<file path="src/rtl/mini_src_bus_pkg.sv">
// Shared constants for the Mini-SRC datapath bus: source indices, default sizes
// and the index-width helper used by the bus multiplexer and its interface.
package mini_src_bus_pkg;

  localparam int NSRC_DEFAULT  = 24;
  localparam int WIDTH_DEFAULT = 32;

  localparam int SRC_R0     = 0;
  localparam int SRC_R1     = 1;
  localparam int SRC_R2     = 2;
  localparam int SRC_R3     = 3;
  localparam int SRC_R4     = 4;
  localparam int SRC_R5     = 5;
  localparam int SRC_R6     = 6;
  localparam int SRC_R7     = 7;
  localparam int SRC_R8     = 8;
  localparam int SRC_R9     = 9;
  localparam int SRC_R10    = 10;
  localparam int SRC_R11    = 11;
  localparam int SRC_R12    = 12;
  localparam int SRC_R13    = 13;
  localparam int SRC_R14    = 14;
  localparam int SRC_R15    = 15;
  localparam int SRC_HI     = 16;
  localparam int SRC_LO     = 17;
  localparam int SRC_ZHI    = 18;
  localparam int SRC_ZLO    = 19;
  localparam int SRC_PC     = 20;
  localparam int SRC_MDR    = 21;
  localparam int SRC_INPORT = 22;
  localparam int SRC_C      = 23;

  // A single-source bus still gets a 1-bit index so no port collapses to zero width.
  function automatic int idx_width(input int n);
    return (n > 1) ? $clog2(n) : 1;
  endfunction

endpackage

</file>
<file path="src/rtl/bus_mux_reg_if.sv">
// Source-side and bus-side signals of the datapath bus multiplexer; the slave
// modport is the multiplexer, the master modport is whoever drives the sources.
interface bus_mux_reg_if
  import mini_src_bus_pkg::*;
#(
  parameter int WIDTH = WIDTH_DEFAULT,
  parameter int NSRC  = NSRC_DEFAULT,
  parameter int CW    = 8
);
  localparam int IW = idx_width(NSRC);

  logic [NSRC*WIDTH-1:0] src_data;
  logic [NSRC-1:0]       src_out;
  logic                  err_clr;
  logic [WIDTH-1:0]      bus_out;
  logic                  bus_valid;
  logic [IW-1:0]         bus_src;
  logic                  conflict;
  logic                  conflict_sticky;
  logic [CW-1:0]         conflict_count;

  modport master (
    output src_data, src_out, err_clr,
    input  bus_out, bus_valid, bus_src, conflict, conflict_sticky, conflict_count
  );

  modport slave (
    input  src_data, src_out, err_clr,
    output bus_out, bus_valid, bus_src, conflict, conflict_sticky, conflict_count
  );

endinterface

</file>
<file path="src/rtl/bus_mux_reg_prio_enc_multi.sv">
// Lowest-index-wins priority encoder that also flags more than one request.
module prio_enc_multi
  import mini_src_bus_pkg::*;
#(
  parameter int N = NSRC_DEFAULT
) (
  input  logic [N-1:0]            req,
  output logic [idx_width(N)-1:0] idx,
  output logic                    any,
  output logic                    multi
);
  localparam int IW = idx_width(N);

  always_comb begin
    idx = '0;
    for (int i = N - 1; i >= 0; i--) begin
      if (req[i]) begin
        idx = IW'(i);
      end
    end
  end

  assign any = |req;
  // Clearing the lowest set bit leaves something only if two or more were set.
  assign multi = |(req & (req - N'(1)));

endmodule

</file>
<file path="src/rtl/bus_mux_reg.sv">
// Priority-resolved N-source bus driver with optional output register,
// hold-last-value mode and multiple-driver detection.
module bus_mux_reg
  import mini_src_bus_pkg::*;
#(
  parameter int WIDTH   = WIDTH_DEFAULT,
  parameter int NSRC    = NSRC_DEFAULT,
  parameter int REG_OUT = 1,
  parameter int HOLD    = 1,
  parameter int CW      = 8
) (
  input logic         clock,
  input logic         clear,
  bus_mux_reg_if.slave bus
);
  localparam int IW = idx_width(NSRC);

  logic [IW-1:0]    win_idx;
  logic             any;
  logic             multi;
  logic [WIDTH-1:0] sel_data;
  logic             sel_valid;
  logic [IW-1:0]    sel_idx;
  logic [WIDTH-1:0] hold_reg;
  logic             conflict_reg;
  logic             sticky_reg;
  logic [CW-1:0]    count_reg;

  prio_enc_multi #(.N(NSRC)) u_enc (
    .req   (bus.src_out),
    .idx   (win_idx),
    .any   (any),
    .multi (multi)
  );

  // Data is picked only through the winning enable, so undriven sources never leak.
  always_comb begin
    sel_valid = any;
    sel_idx   = any ? win_idx : '0;
    if (any) begin
      sel_data = bus.src_data[int'(win_idx)*WIDTH +: WIDTH];
    end else if (HOLD != 0) begin
      sel_data = hold_reg;
    end else begin
      sel_data = '0;
    end
  end

  always_ff @(posedge clock) begin
    if (clear) begin
      hold_reg <= '0;
    end else if (sel_valid) begin
      hold_reg <= sel_data;
    end
  end

  always_ff @(posedge clock) begin
    if (clear) begin
      conflict_reg <= 1'b0;
      sticky_reg   <= 1'b0;
      count_reg    <= '0;
    end else begin
      conflict_reg <= multi;
      if (multi) begin
        // An error clear in the same cycle wipes history but still counts this event.
        sticky_reg <= 1'b1;
        if (bus.err_clr) begin
          count_reg <= CW'(1);
        end else if (count_reg != {CW{1'b1}}) begin
          count_reg <= count_reg + CW'(1);
        end
      end else if (bus.err_clr) begin
        sticky_reg <= 1'b0;
        count_reg  <= '0;
      end
    end
  end

  assign bus.conflict        = conflict_reg;
  assign bus.conflict_sticky = sticky_reg;
  assign bus.conflict_count  = count_reg;

  if (REG_OUT != 0) begin : g_reg_out
    logic [WIDTH-1:0] bus_reg;
    logic             valid_reg;
    logic [IW-1:0]    src_reg;

    always_ff @(posedge clock) begin
      if (clear) begin
        bus_reg   <= '0;
        valid_reg <= 1'b0;
        src_reg   <= '0;
      end else begin
        bus_reg   <= sel_data;
        valid_reg <= sel_valid;
        src_reg   <= sel_idx;
      end
    end

    assign bus.bus_out   = bus_reg;
    assign bus.bus_valid = valid_reg;
    assign bus.bus_src   = src_reg;
  end else begin : g_comb_out
    assign bus.bus_out   = clear ? '0 : sel_data;
    assign bus.bus_valid = clear ? 1'b0 : sel_valid;
    assign bus.bus_src   = clear ? '0 : sel_idx;
  end

endmodule

</file>
<file path="src/flat_wrapper.sv">
// flat-port wrapper written by rule: the top's interface ports become plain ports
module bus_mux_reg_flat import mini_src_bus_pkg::*;
#(
  parameter int WIDTH   = WIDTH_DEFAULT,
  parameter int NSRC    = NSRC_DEFAULT,
  parameter int REG_OUT = 1,
  parameter int HOLD    = 1,
  parameter int CW      = 8
)
  (clock, clear, bus_src_data, bus_src_out, bus_err_clr, bus_bus_out, bus_bus_valid, bus_bus_src, bus_conflict, bus_conflict_sticky, bus_conflict_count);
  bus_mux_reg_if #(.WIDTH(WIDTH), .NSRC(NSRC), .CW(CW)) bus_i ();
  input logic clock;
  input logic clear;
  input wire logic [$bits(bus_i.src_data)-1:0] bus_src_data;
  input wire logic [$bits(bus_i.src_out)-1:0] bus_src_out;
  input wire logic [$bits(bus_i.err_clr)-1:0] bus_err_clr;
  output wire logic [$bits(bus_i.bus_out)-1:0] bus_bus_out;
  output wire logic [$bits(bus_i.bus_valid)-1:0] bus_bus_valid;
  output wire logic [$bits(bus_i.bus_src)-1:0] bus_bus_src;
  output wire logic [$bits(bus_i.conflict)-1:0] bus_conflict;
  output wire logic [$bits(bus_i.conflict_sticky)-1:0] bus_conflict_sticky;
  output wire logic [$bits(bus_i.conflict_count)-1:0] bus_conflict_count;
  assign bus_i.src_data = bus_src_data;
  assign bus_i.src_out = bus_src_out;
  assign bus_i.err_clr = bus_err_clr;
  assign bus_bus_out = bus_i.bus_out;
  assign bus_bus_valid = bus_i.bus_valid;
  assign bus_bus_src = bus_i.bus_src;
  assign bus_conflict = bus_i.conflict;
  assign bus_conflict_sticky = bus_i.conflict_sticky;
  assign bus_conflict_count = bus_i.conflict_count;
  bus_mux_reg #(.WIDTH(WIDTH), .NSRC(NSRC), .REG_OUT(REG_OUT), .HOLD(HOLD), .CW(CW)) u_core (.clock(clock), .clear(clear), .bus(bus_i));
endmodule
</file>
<file path="config.mk">
export PLATFORM = ihp-sg13g2
export DESIGN_NAME = bus_mux_reg_flat
export DESIGN_NICKNAME = d
export VERILOG_FILES = /design/src/rtl/mini_src_bus_pkg.sv /design/src/rtl/bus_mux_reg_if.sv /design/src/rtl/bus_mux_reg_prio_enc_multi.sv /design/src/rtl/bus_mux_reg.sv /design/src/flat_wrapper.sv
export SDC_FILE = /design/constraint.sdc
export NUM_CORES = 1
export LEC_CHECK = 0
export BUFFER_PORTS_ARGS = -buffer_cell sg13g2_buf_2
export CORE_AREA = 18 18 273 276
export CTS_CLUSTER_SIZE = 8
export DETAILED_ROUTE_END_ITERATION = 8
export DIE_AREA = 0 0 291 294
export GPL_ROUTABILITY_DRIVEN = 0
export PLACE_DENSITY = 0.57
export SETUP_SLACK_MARGIN = 0.5
export SYNTH_ARGS = -nofsm -noshare
export SYNTH_HDL_FRONTEND = slang
export SYNTH_SLANG_ARGS = --single-unit
</file>
<file path="constraint.sdc">
create_clock -name clock -period 5.6 [get_ports clock]
set_clock_uncertainty 0.15 [all_clocks]
set_input_delay 1.12 -clock clock [delete_from_list [all_inputs] [get_ports clock]]
set_output_delay 1.12 -clock clock [all_outputs]
set_load 0.03 [all_outputs]
</file>
; After elaboration in Yosys (flattened, before gate mapping)
; Index checks and enable logic that the tools add are counted.
[totals]
inputBits = 795
wordCells = 50
output_inout_bits = 48
ff_bits = 80
[classes]
bitwise = 2
eq_ne = 1
n_shift = 1
mux = 31
reduce_logical = 6
n_addsub = 2
[op_table]
columns = operator, n
row1 = 768-bit by 11-bit variable part select with 32-bit output, 1
row2 = 5-bit 2-to-1 mux, 24
row3 = 24-bit OR reduction, 2
row4 = 32-bit 2-to-1 mux, 1
row5 = 8-bit 2-to-1 mux, 4
row6 = 24-bit AND, 1
row7 = "24-bit by 1-bit subtractor with 24-bit output, second input constant", 1
row8 = "8-bit by 1-bit adder with 8-bit output, second input constant", 1
row9 = "8-bit != test, second input constant", 1
row10 = 2-bit nonzero test, 2
row11 = 1-bit 2-to-1 mux, 2
row12 = 2-bit AND reduction, 1
row13 = 2-bit OR reduction, 1
row14 = 1-bit NOT, 1

; Logic depth before layout (Yosys ltp)
[logic_depth]
word_depth = 26
ltp_mapped = 13
depth_no_buf = 8

; Hierarchy
; From an unflattened synthesis, not the netlist that was laid out.
[hier_totals]
hier_cells = 994
area_unflattened_um2 = 17144.0
[modules_own_cells]
columns = mod, seq_area_each_um2, n_inst, area_per_inst_um2, cells_per_inst
row1 = bus_mux_reg, 3919.1, 1, 16256.9, 902
row2 = prio_enc_multi, 0.0, 1, 887.1, 92

; Worst setup path before layout
; No wires, ideal clock.
[synth_timing]
path_kind = in2reg
from = in bus_src_out[7]
to = reg u_core.g_reg_out.bus_reg[10], in the netlist u_core.bus.bus_out[10]
setup_ns = 0.119
arrival_time_ns = 2.483
required_time_ns = 5.331
n_path_buf = 3
cell_stages = 11
path_slack_ns = 2.848
cell_sequence = buf_2 -> nor4_2 -> nand2_2 -> a21oi_1 -> buf_2 -> buf_8 -> mux4_1 -> mux2_1 -> nand2_1 -> nand3_1 -> a21o_1
[synth_via]
elab_chain_len = 10
elab_cells_between_ends = 11
cone_classes = shift: 1 / mux: 9 / reduce/logical: 1
[synth_rtl]
columns = item, line
row1 = from (decl), flat_wrapper.sv:15  ; input wire logic [$bits(bus_i.src_out)-1:0] bus_src_out;
row2 = 5-bit 2-to-1 mux (8 in a row), bus_mux_reg_prio_enc_multi.sv:17  ; if (req[i]) begin
row3 = 768-bit by 11-bit variable part select with 32-bit output, bus_mux_reg.sv:41  ; sel_data = bus.src_data[int'(win_idx)*WIDTH +: WIDTH];
row4 = 32-bit 2-to-1 mux *, bus_mux_reg.sv:40  ; if (any) begin
row5 = to (signal assigned), bus_mux_reg.sv:94  ; bus_reg <= sel_data;
row6 = to (decl), bus_mux_reg.sv:84  ; logic [WIDTH-1:0] bus_reg;
; Mark *: on every way between the ends. The rest lies on a longest branch, timed or not.
; A chain may end at the register's enable or synchronous reset.

; Final worst setup path
[layout_timing]
from = in bus_src_out[17]
to = reg u_core.g_reg_out.bus_reg[3], in the netlist u_core.bus.bus_out[3]
[layout_via]
elab_chain_len = 20
elab_cells_between_ends = 21
cone_classes = shift: 1 / mux: 19 / reduce/logical: 1
[layout_rtl]
columns = item, line
row1 = 5-bit 2-to-1 mux (18 in a row), bus_mux_reg_prio_enc_multi.sv:17
row2 = 768-bit by 11-bit variable part select with 32-bit output, bus_mux_reg.sv:41
row3 = 32-bit 2-to-1 mux *, bus_mux_reg.sv:40
; Marked as above.

==> out/qor.yml <==
synthesis:
  synth_top_area_frac: 0.276
  syn_area_um2: 17800
  yosysWarnings: 1
  ys.flop_type: "dfrbpq_1"
  syn_inst: 1036
  yosysTopAreaCell: "mux4_1"
  ys_ff_latch: 80
  synthTopCellsByArea: "mux4_1 28%, dfrbpq_1 22%, a221oi_1 7.7%, mux2_1 4.7%, a21o_1 4.3%"
  seq_area_frac_synth: 0.220
  ys_types: 38
  synth.avg_cell_area_um2: 17.2
sta:
  finalMaxSlewViolations: 0
  period_minus_slack_ps: 3870
  fmax_mhz: 259
  max_slew_margin: 0.578
  finalSetupViolCount: 0
  fin_setup_tns_ps: 0
  worst_pin_slew_ps: 1060
  hold_violations: 0
  drv_fanout: 1
  rsz0062_at_grt: "no"
  period_share: 0.691
outcome:
  violations: "fanout limit"
  status: "complete, but fails checks"
finish:
  fillers: 4211
  final_nets: 2785
  area_growth_pct: 48.2
  fin_util: 0.404
  diodes: 0
  drive_above_1_share: 0.447
setup_path:
  reg2reg_depth: 7
  crit_arrival_ps: 3900
  reg2reg_to: "u_core.bus.conflict_count[0]$_SDFFE_PP0P_"
  cp_max_fo: 8
  reg2reg_from: "u_core.bus.conflict_count[0]$_SDFFE_PP0P_"
  critPathKind: "in2reg"
  critPathCaptureType: "flip-flop"
  crit_required_ps: 5630
  start_kind: "input pin"
  worst-r2r-setup-slack_ps: 4080
floorplan:
  die-area_um2: 85600
  ios: 843
  die_h_um: 294
  taps: 0
  rows: 68
  fp.dieW_um: 291
  start_util: 0.272
  core_region_area_um2: 65400
drt:
  drcViolationCount: 0
  drt-pass1-iter-count: 5
  drtAntennaViolNets: 0
  num_vias: 13300
  viasPerCell: 6.68
  initialDrtViolationCount: 1186
  avgRoutedWirePerCell_um: 49.6
  wirelength_um: 98600
global_route:
  grt_pass1_wl_um: 129000
  grt_pass1_vias: 14000
  grt_max_degree: 17
  grt_usage: 0.144
  overflow: 0
  antenna_found_initial: 1
placement:
  dpl.hpwl_um: 90000
  port_buffers: 842
clock_tree:
  clock_latency_ps: 300
  ctsHoldBuffers: 0
  root_buffer: "buf_8"
  cts_resized: 0
  cts_setup_buffers: 0
  clkTransAtPathRegs_ps: 30
  cts_max_level: 4
  cts.sink_count: 80
  cts_tree: "built"
  numCtsBuffers: 17
  ctsLongestPathBuffers: 2
hold_path:
  holdPathStages: 2
  hold_path.startpoint: "u_core.bus.conflict_sticky$_SDFFE_PP0P_"
  hold_path_class: "reg2reg"
  hold-path-endpoint: "u_core.bus.conflict_sticky$_SDFFE_PP0P_"
power:
  p_per_area_nw_per_um2: 78.3
  peakVddDrop_v: 0.00259
  power_leakage_uw: 2.60
  power.total_uw: 2070
job:
  cap_violations: 0
## worst max-delay path: stages
cell and delay [ps]:
buf_2 80, nor2_1 170, o21ai_1 110, o21ai_1 190
and2_1 310, buf_2 240, buf_1 250, buf_1 230
buf_1 250, buf_1 280, mux4_1 190, a22oi_1 100
nand3_1 220, a21o_1 160
## layout by cell type, fill, tap and decap left out, drive strengths merged, types with 29 or more instances in the layout
master / count
tiehi: 80
nand2: 72
mux2: 46
o21ai: 54
a21oi: 51
nor3: 66
buf: 995
a22oi: 62
nand3: 34
nor2: 29
a21o: 60
or2: 32
dfrbpq: 80
inv: 48
a221oi: 94
mux4: 129
## power breakdown
part           internal (uW)  switching (uW)  total [uW]
combinational            304             292         596
clock                    427             199         629
sequential               828            14.2         842
total                   1560             505        2070
## routing by layer
| metal | wire [um] | vias up | track usage |
|---|---|---|---|
| Metal1 | - | 6152 | - |
| Metal2 | 45300 | 6493 | 0.322 |
| Metal3 | 48000 | 622 | 0.256 |
| Metal4 | 4840 | 20 | 0.00340 |
| Metal5 | 394 | - | 0.00104 |
## how the worst max path moves through the flow
stage          cells past startpoint  slack, ps                                end             from
6_report                          14       1730   u_core.bus.bus_out[3]$_SDFF_PP0_  bus_src_out[17]
5_1_grt                           14       1560   u_core.bus.bus_out[3]$_SDFF_PP0_  bus_src_out[17]
4_1_cts                           12       1670    u_core.hold_reg[5]$_SDFFE_PP0P_  bus_src_out[18]
3_5_place_dp                      12       1340   u_core.bus.bus_out[5]$_SDFF_PP0_  bus_src_out[18]
3_3_place_gp                      12       1460   u_core.bus.bus_out[5]$_SDFF_PP0_  bus_src_out[18]
2_1_floorplan                     11       2850  u_core.bus.bus_out[10]$_SDFF_PP0_   bus_src_out[7]
## cells in the mapped netlist, types with 26 or more instances
library cell	n
nor2_1	26
nor3_1	64
a22oi_1	62
buf_2	44
mux4_1	129
mux2_1	46
or2_1	32
dfrbpq_1	80
buf_1	40
a21o_1	60
inv_1	48
nand2_1	71
o21ai_1	54
a221oi_1	94
nand3_1	34
a21oi_1	47
## kinds of logic (layout without fill, tap and decap cells)
| family | after synthesis | in the layout | synth area share |
|---|---|---|---|
| other cells | 1 | 80 | 0.000407 |
| simple gates | 286 | 286 | 0.147 |
| flops | 80 | 80 | 0.220 |
| compound gates | 321 | 321 | 0.212 |
| mux | 175 | 175 | 0.323 |
| buf+inv | 170 | 1043 | 0.0952 |
| xor+xnor | 3 | 3 | 0.00244 |
## cell type report
| class | count | area, um2 | area share |
|---|---|---|---|
| repair buffers | 978 | 8690 | 0.329 |
| inverters | 48 | 261 | 0.00990 |
| flip-flops and latches | 80 | 3920 | 0.148 |
| clock buffers | 17 | 749 | 0.0284 |
| multi-input cells | 785 | 12200 | 0.462 |
| tie cells | 80 | 581 | 0.0220 |
## per-stage QoR
stage | cell area [um2] | std cells | setup WS [ps] | hold WS, ps
floorplan | 18400 | 1115 | 2850 | 171
global placement | 25600 | 1971 | 1460 | 155
detailed placement | 25600 | 1971 | 1340 | 150
CTS | 26400 | 1988 | 1670 | 159
global route | 26400 | 1988 | 1560 | 181
finish | 26400 | 1988 | 1730 | 155
No activity file was read; power rests on OpenSTA's default activity.
